--- src/rtl/serial_arith_pkg.sv ---
// serial_arith_pkg: shared state encoding and counter sizing for bit-serial arithmetic blocks
package serial_arith_pkg;
  typedef enum logic [1:0] {IDLE, RUN, DONE} state_t;
  function automatic int CNT_W(input int w);
    return (w > 1) ? $clog2(w) : 1;
  endfunction
endpackage

--- src/rtl/full_subtractor_cell.sv ---
// full_subtractor_cell: one-bit subtract with borrow-in and borrow-out
module full_subtractor_cell (
  input  logic a,
  input  logic b,
  input  logic bin,
  output logic d,
  output logic bout
);
  assign d = a ^ b ^ bin;
  assign bout = (~a & b) | (~(a ^ b) & bin);
endmodule

--- src/rtl/serial_subtractor.sv ---
// serial_subtractor: LSB-first bit-serial unsigned a - b with valid/ready operand and result ports
module serial_subtractor
  import serial_arith_pkg::*;
#(
  parameter int WIDTH = 8
) (
  input  logic             clk,
  input  logic             rst,
  input  logic             in_valid,
  output logic             in_ready,
  input  logic [WIDTH-1:0] a,
  input  logic [WIDTH-1:0] b,
  output logic             out_valid,
  input  logic             out_ready,
  output logic [WIDTH-1:0] diff,
  output logic             borrow,
  output logic             zero,
  output logic             busy
);
  localparam int CW = CNT_W(WIDTH);
  state_t state;
  logic [WIDTH-1:0] sa, sb, sr, res;
  logic [CW-1:0] cnt;
  logic br, d, bo;
  full_subtractor_cell u_cell (.a(sa[0]), .b(sb[0]), .bin(br), .d(d), .bout(bo));
  assign res = {d, sr[WIDTH-1:1]};
  assign in_ready = state == IDLE;
  assign busy = state == RUN;
  // operand capture, one result bit per cycle, and result hand-off
  always_ff @(posedge clk) begin
    if (rst) begin
      state <= IDLE;
      cnt <= '0;
      br <= 1'b0;
      sa <= '0;
      sb <= '0;
      sr <= '0;
      diff <= '0;
      borrow <= 1'b0;
      zero <= 1'b0;
      out_valid <= 1'b0;
    end else begin
      case (state)
        IDLE: if (in_valid) begin
          sa <= a;
          sb <= b;
          br <= 1'b0;
          cnt <= '0;
          state <= RUN;
        end
        RUN: begin
          sr <= res;
          sa <= sa >> 1;
          sb <= sb >> 1;
          br <= bo;
          if (cnt == CW'(WIDTH - 1)) begin
            cnt <= '0;
            state <= DONE;
            diff <= res;
            borrow <= bo;
            zero <= ~|res;
            out_valid <= 1'b1;
          end else cnt <= cnt + 1'b1;
        end
        DONE: if (out_ready) begin
          state <= IDLE;
          out_valid <= 1'b0;
        end
        default: state <= IDLE;
      endcase
    end
  end
endmodule

--- config.mk ---
export PLATFORM = ihp-sg13g2
export DESIGN_NAME = serial_subtractor
export DESIGN_NICKNAME = d
export VERILOG_FILES = /design/src/rtl/serial_arith_pkg.sv /design/src/rtl/full_subtractor_cell.sv /design/src/rtl/serial_subtractor.sv
export SDC_FILE = /design/constraint.sdc
export NUM_CORES = 1
export LEC_CHECK = 0
export BUFFER_PORTS_ARGS = -buffer_cell sg13g2_buf_2
export CORE_AREA = 22 22 102 105
export CTS_CLUSTER_SIZE = 7
export DETAILED_ROUTE_END_ITERATION = 8
export DIE_AREA = 0 0 124 127
export PLACE_DENSITY = 0.8
export SLEW_MARGIN = 25
export SYNTH_ARGS = -nofsm -noshare
export SYNTH_HDL_FRONTEND = slang
export SYNTH_SLANG_ARGS = --single-unit
--- constraint.sdc ---
create_clock -name clk -period 1.48 [get_ports clk]
set_input_delay 0.222 -clock clk [delete_from_list [all_inputs] [get_ports clk]]
set_output_delay 0.222 -clock clk [all_outputs]
set_load 0.02 [all_outputs]
======== After elaboration in Yosys (flattened, before gate mapping) ========
Index checks and enable logic that the tools add are counted.
storage, ports and cells
  flip-flop bits (word level) ............. 41
  bits in latches ......................... 0
  memory bits (writable) .................. 0
  memory bits (read-only) ................. 0
  output and inout port bits .............. 13
  word-level logic and storage cells ...... 49
  memories ................................ 0
operators by class
  add/subtract/negate cells ............... 1
  multiply operators ...................... 0
  divide/modulo/power cells ............... 0
  magnitude comparators ................... 0
  equal/unequal tests ..................... 6
  shifts and indexed selects .............. 0
  multiplexer cells ....................... 16
  bitwise operators ....................... 7
  reduce and logical (&&, ||, !) cells .... 9
operators with widths
  cell                   count
  $pmux W8 S2            2
  $mux W8                2
  $reduce_or A8 Y1       1
  $mux W2                3
  $mux W3                2
  $pmux W2 S3            1
  $pmux W3 S2            1
  $reduce_and A3 Y1      2
  $ne A2 B2 Y1 const B   2
  $pmux W1 S2            2
  $reduce_and A2 Y1      2
  $reduce_bool A2 Y1     2
  $add A3 B1 Y3 const B  1
  $eq A3 B3 Y1 const B   1
  $mux W1                3
  $and A1 B1 Y1          2
  $eq A2 B1 Y1 const B   1
  $eq A2 B2 Y1 const B   1
  $logic_not A2 Y1       1
  $ne A2 B1 Y1 const B   1
  $not A1 Y1             2
  $xor A1 B1 Y1          2
  $logic_not A1 Y1       1
  $or A1 B1 Y1           1

======== Depth between registers and ports, before layout ========
Gate-level depths: netlist of run 1.
  depth after elaboration ................. 5
  depth in mapped cells ................... 7
  mapped depth without buffers ............ 4

======== Hierarchy ========
A second synthesis of run 1 with hierarchy kept.
unflattened totals
  cell total of the unflattened synthesis .. 203
  area total of the unflattened synthesis .. 3383.7 um^2
modules (own cells, without submodules)
  module                instances  cells an instance  area an instance (um^2)  seq. area each (um^2)
  serial_subtractor     1          198                3331.1                   1959.6
  full_subtractor_cell  1          5                  52.6                     0.0

======== Least setup slack after synthesis of run 1 ========
No wires, ideal clock.
  path kind ............................... register to register
  start ................................... reg state[0]
  end ..................................... reg diff[3]
  library setup time ...................... 0.128 ns
  arrival ................................. 0.753 ns
  data required time ...................... 1.352 ns
  slack ................................... 0.599 ns
  stages on the path, launching flop included .. 7
  buffers on the path ..................... 2
  clock period less this slack ............ 0.881 ns
  path through ............................ dfrbpq_1 buf_8 nand4_1 nand2b_1 buf_4 nand2_1 a21oi_1
between the ends
  cells in the longest elaborated chain, start to end .. 2
ends and longest elaborated chain
  element                             RTL line                 source
  start: declaration                  serial_subtractor.sv:21  state_t state;
  start signal: assignment            serial_subtractor.sv:32  state <= IDLE;
  start signal: assignment            serial_subtractor.sv:49  state <= RUN;
  start signal: assignment            serial_subtractor.sv:58  state <= DONE;
  $eq A2 B1 Y1                        serial_subtractor.sv:43  case (state)
  $reduce_and A2 Y1 (no source line)  n/a
  end signal: assignment              serial_subtractor.sv:59  diff <= res;
  end: declaration                    serial_subtractor.sv:15  output logic [WIDTH-1:0] diff,
Every way passes these cells.
A chain may end at the register's enable or synchronous reset.

======== Worst setup path in the final report of run 1 ========
  start ................................... reg state[1]
  end ..................................... out busy
between the ends
  cells in the longest elaborated chain, start to end .. 1
ends and longest elaborated chain
  element           RTL line                 source
  $eq A2 B1 Y1      serial_subtractor.sv:28  assign busy = state == RUN;
  end: declaration  serial_subtractor.sv:18  output logic busy
Every way passes these cells.

==> results.txt, run 1 <==
The run finished with clean final reports. The H-tree depth reported by CTS is 3. The sequential fraction of the synthesis area is 0.5355. The final hold violation count is 0. Summing all non-filler instances in the final layout gives an area of roughly 4300 um2.

STA classifies the critical path endpoint as an output pin. The critical path is of the reg2out type. The later-pin clock latency in the skew report came out at 0.22 ns. The floorplan step set the die width to ~120 um. Once detailed placement completed, the half-perimeter wirelength came to 4825 um. The count of buffers inserted at the top-level ports is 32.

Walking the worst path, the cells encountered are nand2b_1 -> buf_1 -> inv_2 -> buf_2. The vertical extent of the die is 127 um. The critical path crosses 4 cells after its start point. The net count of the finished layout is 318.

The slew at the pin with the worst max-slew slack is around 0.33 ns. The number of buffers created by CTS came out at 9. The number of flip-flops and latches in the synthesized netlist is 40.

The Metal2 layer wirelength in the final routing is about 3300 um. The endpoint identified for the worst register-to-register timing path is sb[4]. The cell count after synthesis came out at ~210. The antenna violation net count after detailed routing came out at 0.

STA classifies the critical path startpoint as a flop. The clock tree root buffer cell is sg13g2_buf_4. The count of boundary I/O pins is 33.

Measured on the finished design, the core utilization comes to 0.6845. The end point of the critical path is busy. The post-detailed-placement cell area is 4199 um2. The number of cell rows is 21. The largest net degree at the start of global routing came out at 9. The first-pass GRT wire length is around 10000 um. The via-per-instance ratio came out at ~5.4. At the placement stage, the worst setup path has a slack of 0.2908 ns. On the worst path, the slowest cell contributes a delay of 0.27 ns. The max-fanout violation count is 0. The number of buffers between clock root and the deepest sink came out at 2.

Setup repair after global routing left no endpoint under its margin. The clock transition at the register clock pins on the worst setup and hold paths after CTS came out at roughly 0.040 ns. The data required time of the critical path is 1.26 ns. The number of cells upsized or downsized after cts is 0. The placeable core area came out at about 6300 um2. The die footprint is roughly 16000 um2. In this run the cell area of the synthesized design comes to about 3700 um2.

The share of layout cells above drive strength 1 came out at 0.1892. The number of vias in the routed layout is between 1500 and 2000. The most critical setup path has its startpoint at state[1]. Across all register-to-register paths, the minimum setup slack is 0.28 ns.

The max-capacitance violation count is 0. The growth of design area from synthesis to finish is 18.29%. The number of antenna violations at the first check in global routing is 0. Once placement completed, the tool counted placed cells totaling roughly 290.

The weighted congestion reported at the end of routability-driven placement came out at 0.5079. The worst hold path belongs to the class in2reg. The max-slew violation total from the final report came out at 0. The final worst slack came out at 0.2111 ns. On the critical path the largest part of the delay comes from buffers and inverters. The final-report setup violation count came out at 0. In this run the static leakage power is 141.7 nW.

The detailed-route wire length came out at 6039 um. The mean instance size in the synthesized netlist came out at ~17 um2. For the final database, setup skew stands at around 0.0033 ns.

The number of buffers inserted to repair setup after CTS is 0. The smallest clock period supported by the final layout is computed as 1.269 ns. The average routed wire per standard cell is approximately 20 um. The max-slew headroom at the worst pin is 0.8669. The number of well-tap cells placed is 0.

The worst-case vdd ir drop came out at 0.003467 V. The number of warnings reported in the yosys synthesis log came out at 1. The global-route total usage across every layer is 0.05689. The number of clock sinks is 40. The number of antenna diodes came out at 0.

The maximum fanout along the worst path came out at 8. In the detailed route, the total length drawn on Metal4 is between 40 and 50 um. The via count of the first global-routing pass is around 1600. The hold buffer count at cts is 0. The detailed-routed wire length on Metal3 is between 2000 and 3000 um. The number of violations reported at the end of detailed-routing iteration 0 came out at 53. At the worst endpoint, the arrival time is approximately 1.1 ns. In the layout the commonest cells are 40 x sg13g2_dfrbpq_1, 40 x sg13g2_tiehi, 38 x sg13g2_nor2_1, 32 x sg13g2_buf_2, 28 x sg13g2_nand2_1. The cell depth of the worst flop-to-flop path is 5. Together, buffers and inverters on the worst path number 3.

The total of fill cells in the finished design came out at 329. The share of the clock period used by the worst path is 0.8574. The slowest cell on the critical path is sg13g2_nand2b_1.

In the final layout, the multi-input gates occupy roughly 1500 um2. The total global routing overflow came out at 0. The number of non-filler instances in the completed layout is 296.

Summed over all failing endpoints, the final setup total negative slack is 0 ns. The number of different library cells used by synthesis comes to 28. The number of detailed-routing iterations run before antenna repair is 4. The worst register-to-register path begins at state[1]. The highest attainable clock frequency came out at 788.1 MHz.

Across the whole layout, storage elements account for ~2000 um2. TritonCTS built the clock tree. The worst hold-check slack came out at about 0.23 ns. For this run, design rule violations remaining after detail routing come to 0. The power per cell area came out at 495.5 nW/um2. The initial core utilization came out at 0.5786. Total power for the finished layout comes to 2.145 mW.
==> worst min-delay path, stage by stage <==
cell             delay (ns)
sg13g2_buf_2           0.05
sg13g2_inv_1           0.04
sg13g2_nand3b_1        0.05
sg13g2_a21oi_1         0.06
==> sequential cells by signal, summed over array words and instances, names as in the netlist <==
signal     cells
diff           8
sa             8
sb             8
sr             7
cnt            3
state          2
borrow         1
br             1
out_valid      1
zero           1
==> area by class of cell <==
class,instances,share of cell area
Multi-Input combinational cell,152,0.3412
Timing Repair Buffer,49,0.1010
Inverter,6,0.007963
Sequential cell,40,0.4526
Tie cell,40,0.06706
Clock buffer,9,0.03018
==> Yosys cell counts (all sizes together) <==
cell    count  area share
nand3b      3       0.010
a22oi       4       0.012
nor2b       4      0.0099
tiehi       1      0.0020
dfrbpq     40        0.54
a21o        1      0.0035
nor4        3      0.0089
buf        14       0.050
nand3       1      0.0025
xnor2       2      0.0079
or2         1      0.0025
nand2b      3      0.0074
inv         6      0.0094
a21oi      19       0.053
mux2       15       0.074
nand2      33       0.070
nor2       40       0.081
nor3       16       0.042
nand4       1      0.0030
o21ai       6       0.015
==> power breakdown <==
part           internal (mW)  switching (mW)
Clock                  0.223           0.227
Sequential              1.51          0.0194
Combinational         0.0767          0.0876
Total                   1.81           0.334
==> worst min-delay path by stage <==
stage / endpoint / depth (start not counted) / slack [ns] / startpoint
after floorplan: sr[1] / 2 / 0.29 / sr[1]
after global placement: diff[7] / 2 / 0.29 / diff[7]
after detailed placement: diff[7] / 2 / 0.29 / diff[7]
after CTS: state[1] / 4 / 0.22 / out_ready
after global routing: state[1] / 4 / 0.25 / out_ready
final: state[1] / 4 / 0.23 / out_ready
==> routing by layer <==
metal,vias up,share of wire,global-route usage
Metal2,706,0.55,0.1473
Metal4,0,0.0079,0
Metal3,16,0.44,0.08843
Metal5,-,0,0
Metal1,871,-,-
==> logic make-up after synthesis <==
| kind of cell | count (synthesis) | share of synthesized area |
|---|---|---|
| simple gates | 105 | 0.2380 |
| other cells | 1 | 0.001983 |
| xor+xnor | 2 | 0.007933 |
| mux | 15 | 0.07437 |
| compound gates | 30 | 0.08325 |
| buf+inv | 20 | 0.05900 |
| flops | 40 | 0.5355 |
Note: power is estimated with default switching activity, not from simulation.
==> run 2: changes to the inputs <==
--- a/config.mk
+++ b/config.mk
@@ -6,10 +6,10 @@
 export NUM_CORES = 1
 export LEC_CHECK = 0
 export BUFFER_PORTS_ARGS = -buffer_cell sg13g2_buf_2
-export CORE_AREA = 22 22 102 105
+export CORE_AREA = 24 24 104 107
 export CTS_CLUSTER_SIZE = 7
 export DETAILED_ROUTE_END_ITERATION = 8
-export DIE_AREA = 0 0 124 127
+export DIE_AREA = 0 0 128 131
 export PLACE_DENSITY = 0.8
 export SLEW_MARGIN = 25
 export SYNTH_ARGS = -nofsm -noshare
==> results.txt, run 2 (synthesis gave the netlist of run 1 again) <==
The vertical extent of the die is 131 um (+3.1%). The via count of the first global-routing pass came out at 1647 (+0.55%). The internal power came out at 1.808 mW (-0.14%).

The initial core utilization came out at 0.5786 (unchanged). The weighted congestion reported at the end of routability-driven placement is 0.4757 (-6.3%). The detailed-route wire length was 6047 um (+0.13%). The largest registers in the layout are diff (8), sa (8), sb (8). The final worst slack came out at 0.2132 ns (+0.002120 ns). The final total negative setup slack came to 0 ns (unchanged). The number of violations reported at the end of detailed-routing iteration 0 came to 84 (+58%). The maximum fanout along the worst path was 8 (unchanged). The data required time of the critical path came to 1.26 ns (about the same).

The worst setup path is launched from a flop. The count of buffers inserted at the top-level ports is 32 (unchanged). The net count of the finished layout is 319 (+0.31%). The antenna violation net count after detailed routing came out at 0 (unchanged).

The total global routing overflow was 0 (unchanged). The number of buffers created by CTS was 9 (unchanged). In the layout the commonest cells are 40 x sg13g2_dfrbpq_1, 40 x sg13g2_tiehi, 38 x sg13g2_nor2_1, 34 x sg13g2_buf_2, 28 x sg13g2_nand2_1.

The path class of the tightest hold or removal check is in2reg. The switching power is 0.3331 mW (-0.38%). The global-route total usage across every layer is 0.05215 (-0.004741).

The die footprint came to 16770 um2 (+6.5%). The number of cells upsized or downsized after cts came out at 0 (unchanged). The max-slew violation total from the final report is 0 (unchanged).

The final hold violation count came out at 0 (unchanged). The hold buffer count at cts is 0 (unchanged). The part of the power in registers came out at 0.715 (about the same). The clock transition at the register clock pins on the worst setup and hold paths after CTS came out at 0.04 ns (about the same). The critical path in this run is classified as reg2out. The average routed wire per standard cell came out at 20.36 um (-0.20%). The highest attainable clock frequency came to 789.4 MHz (+0.17%).

The number of cell rows is 21 (unchanged). The worst-case vdd ir drop came out at 0.002792 V (-19%). The combinational cell fraction of total power is 0.076 (about the same). The number of design rule violations left after detail routing is 0 (unchanged). The number of antenna diodes came to 0 (unchanged).

The number of buffers inserted to repair setup after CTS is 0 (unchanged). The slew at the pin with the worst max-slew slack is 0.2777 ns (-0.05611 ns). The largest net degree at the start of global routing is 9 (unchanged). The capturing element type of the critical path is an output pin. The number of vias in the routed layout was 1585 (-0.50%).

The detailed-routed wire length on Metal3 was 2810 um (+4.9%). The max-slew headroom at the worst pin is 0.8892 (+0.02238). The clock tree root buffer cell is sg13g2_buf_4. TritonCTS built the clock tree. The post-placement worst setup slack is 0.2881 ns (-0.002704 ns). The final-report setup violation count came out at 0 (unchanged). The worst hold-check slack is 0.1748 ns (-0.05496 ns).

The number of well-tap cells placed is 0 (unchanged). The max-fanout violation count is 0 (unchanged). The Metal2 layer wirelength in the final routing came out at 3136 um (-5.3%). The later-pin clock latency in the skew report is 0.22 ns (about the same). The share of layout cells above drive strength 1 is 0.1886 (-0.0006370). The fraction of power spent switching nets came out at 0.1556 (-0.0003174). The number of buffers between clock root and the deepest sink was 2 (unchanged).

The via-per-instance ratio was 5.337 (-0.84%). The clock network fraction of total power was 0.209 (about the same). Setup repair after global routing left no endpoint under its margin. The number of clock sinks is 40 (unchanged). The total of fill cells in the finished design came out at 316 (-4.0%). The x dimension of the die is 128 um (+3.2%). The first-pass GRT wire length is 9720 um (-2.5%).

The power per cell area is 496.0 nW/um2 (+0.12%). The Metal4 wire length is 100 um (+110%). The number of detailed-routing iterations run before antenna repair is 4 (unchanged).

The number of antenna violations at the first check in global routing is 0 (unchanged). The share of the clock period used by the worst path came out at 0.8559 (-0.001432). The post-layout minimum cycle time is 1.267 ns (-0.002120 ns). The leakage power summed over all cells is 145.1 nW (+2.4%).

The flow ran to the end, and the final reports show no timing, DRC or antenna violations. The half-perimeter wire length after detailed placement is 4788 um (-0.77%). The final clock skew is 0.003221 ns (-0.00008640 ns). The arrival time reported for the critical path endpoint is 1.04 ns (about the same). The max-capacitance violation count came out at 0 (unchanged). The H-tree depth reported by CTS is 3 (unchanged). The count of boundary I/O pins was 33 (unchanged). The growth of design area from synthesis to finish came out at 17.95%.

The placeable core area is 6325 um2 (unchanged).
run 2: routing by layer:
| layer | global-route usage | part of all wire | up-vias |
|---|---|---|---|
| Metal5 | 0 | 0 | - |
| Metal2 | 0.1271 | 0.52 | 700 |
| Metal4 | 0 | 0.017 | 0 |
| Metal1 | - | - | 867 |
| Metal3 | 0.08547 | 0.46 | 18 |
run 2: area by class of cell:
| class | count | area, um2 | share of cell area |
|---|---|---|---|
| Clock buffer | 9 | 130.6 | 0.03026 |
| Timing Repair Buffer | 50 | 424.6 | 0.09836 |
| Sequential cell | 40 | 1960 | 0.4540 |
| Multi-Input combinational cell | 152 | 1477 | 0.3422 |
| Inverter | 6 | 34.47 | 0.007987 |
| Tie cell | 40 | 290.3 | 0.06726 |
run 2: worst paths after layout:
| kind | cells after the start | start | slack [ns] | to |
|---|---|---|---|---|
| setup / recovery | 4 | state[0] | 0.21 | busy |
| hold / removal | 2 | rst | 0.17 | cnt[0] |
| setup reg to reg | 5 | state[0] | 0.29 | sa[0] |
| hold reg to reg | 2 | diff[7] | 0.30 | diff[7] |
run 2: worst max-delay path, cell delays in order (launching register included):
cell             delay, ns
sg13g2_dfrbpq_1       0.24
sg13g2_nand2b_1       0.26
sg13g2_buf_1          0.16
sg13g2_inv_2          0.06
sg13g2_buf_2          0.11
run 2: per-stage QoR:
| stage | instances | instance area (um2) | utilization | power [mW] |
|---|---|---|---|---|
| 5_1_grt | 297 | 4316 | 0.6824 | 2.223 |
| 4_1_cts | 297 | 4316 | 0.6824 | 2.159 |
| 3_3_place_gp | 288 | 4186 | 0.6618 | 1.704 |
| 6_report | 297 | 4316 | 0.6824 | 2.141 |
| 2_1_floorplan | 252 | 3943 | - | 1.672 |
| 3_5_place_dp | 288 | 4186 | 0.6618 | 1.708 |
run 2: power by group through the flow:
stage          combinational [mW]  clock [mW]  sequential (mW)
4_1_cts                     0.162       0.466             1.53
3_5_place_dp                0.161           0             1.55
6_report                    0.163       0.448             1.53
3_3_place_gp                0.157           0             1.55
2_1_floorplan               0.131           0             1.54
5_1_grt                     0.182       0.508             1.53
==> run 3: changes to the inputs <==
--- a/config.mk
+++ b/config.mk
@@ -5,11 +5,12 @@
 export SDC_FILE = /design/constraint.sdc
 export NUM_CORES = 1
 export LEC_CHECK = 0
+export ABC_AREA = 1
 export BUFFER_PORTS_ARGS = -buffer_cell sg13g2_buf_2
-export CORE_AREA = 24 24 104 107
+export CORE_AREA = 24 24 103 106
 export CTS_CLUSTER_SIZE = 7
 export DETAILED_ROUTE_END_ITERATION = 8
-export DIE_AREA = 0 0 128 131
+export DIE_AREA = 0 0 127 130
 export PLACE_DENSITY = 0.8
 export SLEW_MARGIN = 25
 export SYNTH_ARGS = -nofsm -noshare
==> results.txt, run 3 <==
Traced cell by cell, the critical path runs through inv_2 -> nor2_2 -> buf_1 -> buf_2. The count of buffers inserted at the top-level ports came out at 32 (unchanged). The half-perimeter wire length after detailed placement was 4548 um (-5.0%).

The tightest min-delay check is of the in2reg type. In this run the critical register-to-register path is launched from state[0]. The net count of the finished layout is 324 (+1.6%). The cell total after placement came out at 293 (+1.7%). The post-layout minimum cycle time came out at 1.187 ns (-0.08012 ns). The cell type contributing the most total cell area after synthesis is sg13g2_dfrbpq_1. The number of well-tap cells placed came out at 0 (unchanged). The final total negative setup slack came out at 0 ns (unchanged). The number of design rule violations left after detail routing is 0 (unchanged). The maximum fanout along the worst path came out at 7 (-1).

The highest attainable clock frequency came out at 842.7 MHz (+6.8%). The cell family contributing the most delay on the critical path is buffers and inverters. The number of vias in the routed layout was 1517 (-4.3%). The post-layout utilization of the core is 0.6757 (-0.006776).

The number of cell rows is 21 (unchanged). The mean instance size in the synthesized netlist came out at 16.33 um2 (-5.0%). The clock transition at the register clock pins on the worst setup and hold paths after CTS is 0.04 ns (about the same). The final-report setup violation count came out at 0 (unchanged).

The number of buffers between clock root and the deepest sink is 2 (unchanged). The arrival time reported for the critical path endpoint is 0.96 ns (-0.08 ns). The final clock skew was 0.003122 ns (-0.00009860 ns). The run finished with clean final reports. The max-fanout violation count was 0 (unchanged). The worst hold-check slack was 0.1739 ns (-0.0009570 ns). The max-slew violation total from the final report was 0 (unchanged).

In this run the most critical hold path is launched from b[7]. The vertical extent of the die came out at 130 um (-0.76%). The library cells used most frequently in the layout, excluding fill and tap cells, are 44 x sg13g2_a21oi_1, 40 x sg13g2_dfrbpq_1, 40 x sg13g2_tiehi, 33 x sg13g2_buf_2, 27 x sg13g2_o21ai_1. The final hold violation count is 0 (unchanged). The part of the power in registers came out at 0.711 (-0.004). The sequential fraction of the synthesis area came out at 0.5530 (+0.01752). The clock network fraction of total power is 0.208 (about the same). The global-route total usage across every layer is 0.05153 (-0.0006160). The internal power is 1.820 mW (+0.68%). The post-synthesis cell count came out at 217 (+1.9%).

The leakage power summed over all cells came out at 142.5 nW (-1.8%). The placeable core area is 6249 um2 (-1.2%). The fraction of synthesized cell area taken by the top area cell type is 0.5530 (+0.01752). The number of warnings reported in the yosys synthesis log was 1 (unchanged). The number of antenna violations at the first check in global routing is 0 (unchanged).

The initial core utilization came out at 0.5671 (-0.01153). The average routed wire per standard cell is 19.08 um (-6.3%). The power per cell area is 517.9 nW/um2 (+4.4%). The share of layout cells above drive strength 1 came to 0.1722 (-0.01637). The max-capacitance violation count was 0 (unchanged). The weighted congestion reported at the end of routability-driven placement was 0.4750 (-0.15%). By instance count, the leading cell after synthesis is sg13g2_a21oi_1.

The switching power is 0.3663 mW (+10%). The number of non-filler instances in the completed layout came out at 302 (+1.7%). The slew at the pin with the worst max-slew slack came out at 0.1674 ns (-0.1104 ns). The largest registers in the layout are diff (8), sa (8), sb (8). The worst setup path is captured at an output pin. The TritonCTS clock tree is done. The growth of design area from synthesis to finish is 19.15%. The largest stage delay on the critical path is 0.20 ns (-0.06 ns). The first-pass GRT wire length was 9417 um (-3.1%).

The endpoint with the worst hold slack is sb[7]. The number of detailed-routing iterations run before antenna repair came to 4 (unchanged). STA classifies the critical path startpoint as a flop.

The count of distinct cell types in the synthesized netlist was 22 (-21%). The x dimension of the die was 127 um (-0.78%). The number of clock sinks is 40 (unchanged). The worst hold path cell count came out at 3 (+1). The post-placement worst setup slack is 0.3390 ns (+0.05087 ns). The number of antenna diodes is 0 (unchanged).

The combined buffer and inverter count along the critical path is 3 (unchanged). The Metal4 wire length came out at 59 um (-41%). The slowest cell on the critical path is sg13g2_dfrbpq_1. The setup slack on the worst flop-to-flop path is 0.32 ns (+0.03 ns). The antenna violation net count after detailed routing came out at 0 (unchanged). The detailed-route wire length was 5762 um (-4.7%). The share of the clock period used by the worst path is 0.8018 (-0.05413). The via count of the first global-routing pass was 1583 (-3.9%). The total global routing overflow came out at 0 (unchanged). By count the netlist is led by 44 x sg13g2_a21oi_1, 40 x sg13g2_dfrbpq_1, 27 x sg13g2_o21ai_1, 20 x sg13g2_nand2_1, 19 x sg13g2_nor2_1. The H-tree depth reported by CTS came out at 3 (unchanged). The number of cells upsized or downsized after cts is 0 (unchanged).

The max-slew headroom at the worst pin came out at 0.9332 (+0.04402). The number of flip-flops and latches in the synthesized netlist is 40 (unchanged). The largest net degree at the start of global routing came out at 9 (unchanged). The combinational cell fraction of total power came to 0.080 (+0.004). The critical path is of the reg2out type. The tree is rooted in a sg13g2_buf_4.

The Metal2 layer wirelength in the final routing came out at 3265 um (+4.1%). The final worst slack came to 0.2933 ns (+0.08012 ns). For this run, the leading register cell type out of synthesis is sg13g2_dfrbpq_1. The count of boundary I/O pins came to 33 (unchanged).

The die footprint is 16510 um2 (-1.5%). The data required time of the critical path is 1.26 ns (about the same). The fraction of power spent switching nets is 0.1675 (+0.01193). The number of buffers inserted to repair setup after CTS is 0 (unchanged).

Ranked by total cell area, the synthesized netlist is headed by sg13g2_dfrbpq_1 55%, sg13g2_a21oi_1 11%, sg13g2_o21ai_1 6.9%, sg13g2_nor2b_1 4.4%, sg13g2_nand2_1 4.1%. The hold buffer count at cts came out at 0 (unchanged). The later-pin clock latency in the skew report came to 0.23 ns (about the same).

The post-detailed-placement cell area is 4091 um2 (-2.3%). The final instance area came out at 4222 um2 (-2.2%). The detailed-routed wire length on Metal3 is 2436 um (-13%). In this run the critical register-to-register path is captured at sa[2].

The leading cell type in the layout, fill and taps excluded is sg13g2_a21oi_1. The cell depth of the worst flop-to-flop path is 7 (+2). The worst-case vdd ir drop was 0.007462 V (+170%).

The summed instance area of the synthesized netlist is 3544 um2 (-3.2%). The number of violations reported at the end of detailed-routing iteration 0 came out at 130 (+55%). The number of buffers created by CTS came out at 9 (unchanged).

The total power after layout came to 2.187 mW (+2.1%). Setup repair after global routing left no endpoint under its margin. The via-per-instance ratio came to 5.023 (-5.9%).
run 3: changes by cell type in the layout (fill, tap and decap cells not counted), sizes merged, moves of 3 or more:
cell	before	now
nor4	3	0
inv	6	17
nand3	1	6
a22oi	4	0
nor3	16	6
o21ai	6	27
nand2b	3	0
mux2	15	0
nand2	33	20
a21oi	19	45
nor2	40	21
nor2b	4	17
run 3: final cells by class:
type	instances	area, um2
fill	329	2027
sequential	40	1960
multi-input combinational	146	1319
timing repair buffer	50	422.8
tie	40	290.3
clock buffer	9	130.6
inverter	17	99.79
run 3: how the worst max path moves through the flow:
stage	from	to	slack (ns)	cells past startpoint
finish	state[0]	busy	0.29	4
floorplan	state[0]	sa[0]	0.68	6
detailed placement	state[0]	sa[2]	0.34	7
CTS	state[0]	busy	0.28	4
global placement	state[0]	sa[0]	0.36	7
global route	state[0]	sa[2]	0.20	7
run 3: worst reg2reg max path, stage delays in order, from the launching register on:
cell and delay, ns:
sg13g2_dfrbpq_1 0.20, sg13g2_inv_2 0.06, sg13g2_nor2_2 0.14, sg13g2_buf_1 0.20
sg13g2_buf_1 0.19, sg13g2_nor2b_1 0.06, sg13g2_a21oi_1 0.10, sg13g2_a21oi_1 0.09
run 3: logic make-up after synthesis:
family	after synthesis	share of synthesized area
xor+xnor	3	0.01229
buf+inv	30	0.07271
flops	40	0.5530
other cells	1	0.002048
compound gates	72	0.1859
simple gates	71	0.1741
run 3: routing by layer:
layer	share of wire	vias to the layer above	track usage
Metal3	0.42	15	0.07691
Metal5	0	-	0
Metal2	0.57	624	0.1351
Metal4	0.010	0	0
Metal1	-	878	-
run 3: power groups by stage:
| stage | combinational (mW) | sequential, mW | clock (mW) |
|---|---|---|---|
| 2_1_floorplan | 0.134 | 1.56 | 0 |
| 3_3_place_gp | 0.169 | 1.57 | 0 |
| 3_5_place_dp | 0.174 | 1.57 | 0 |
| 4_1_cts | 0.175 | 1.56 | 0.467 |
| 5_1_grt | 0.203 | 1.56 | 0.515 |
| 6_report | 0.176 | 1.56 | 0.455 |
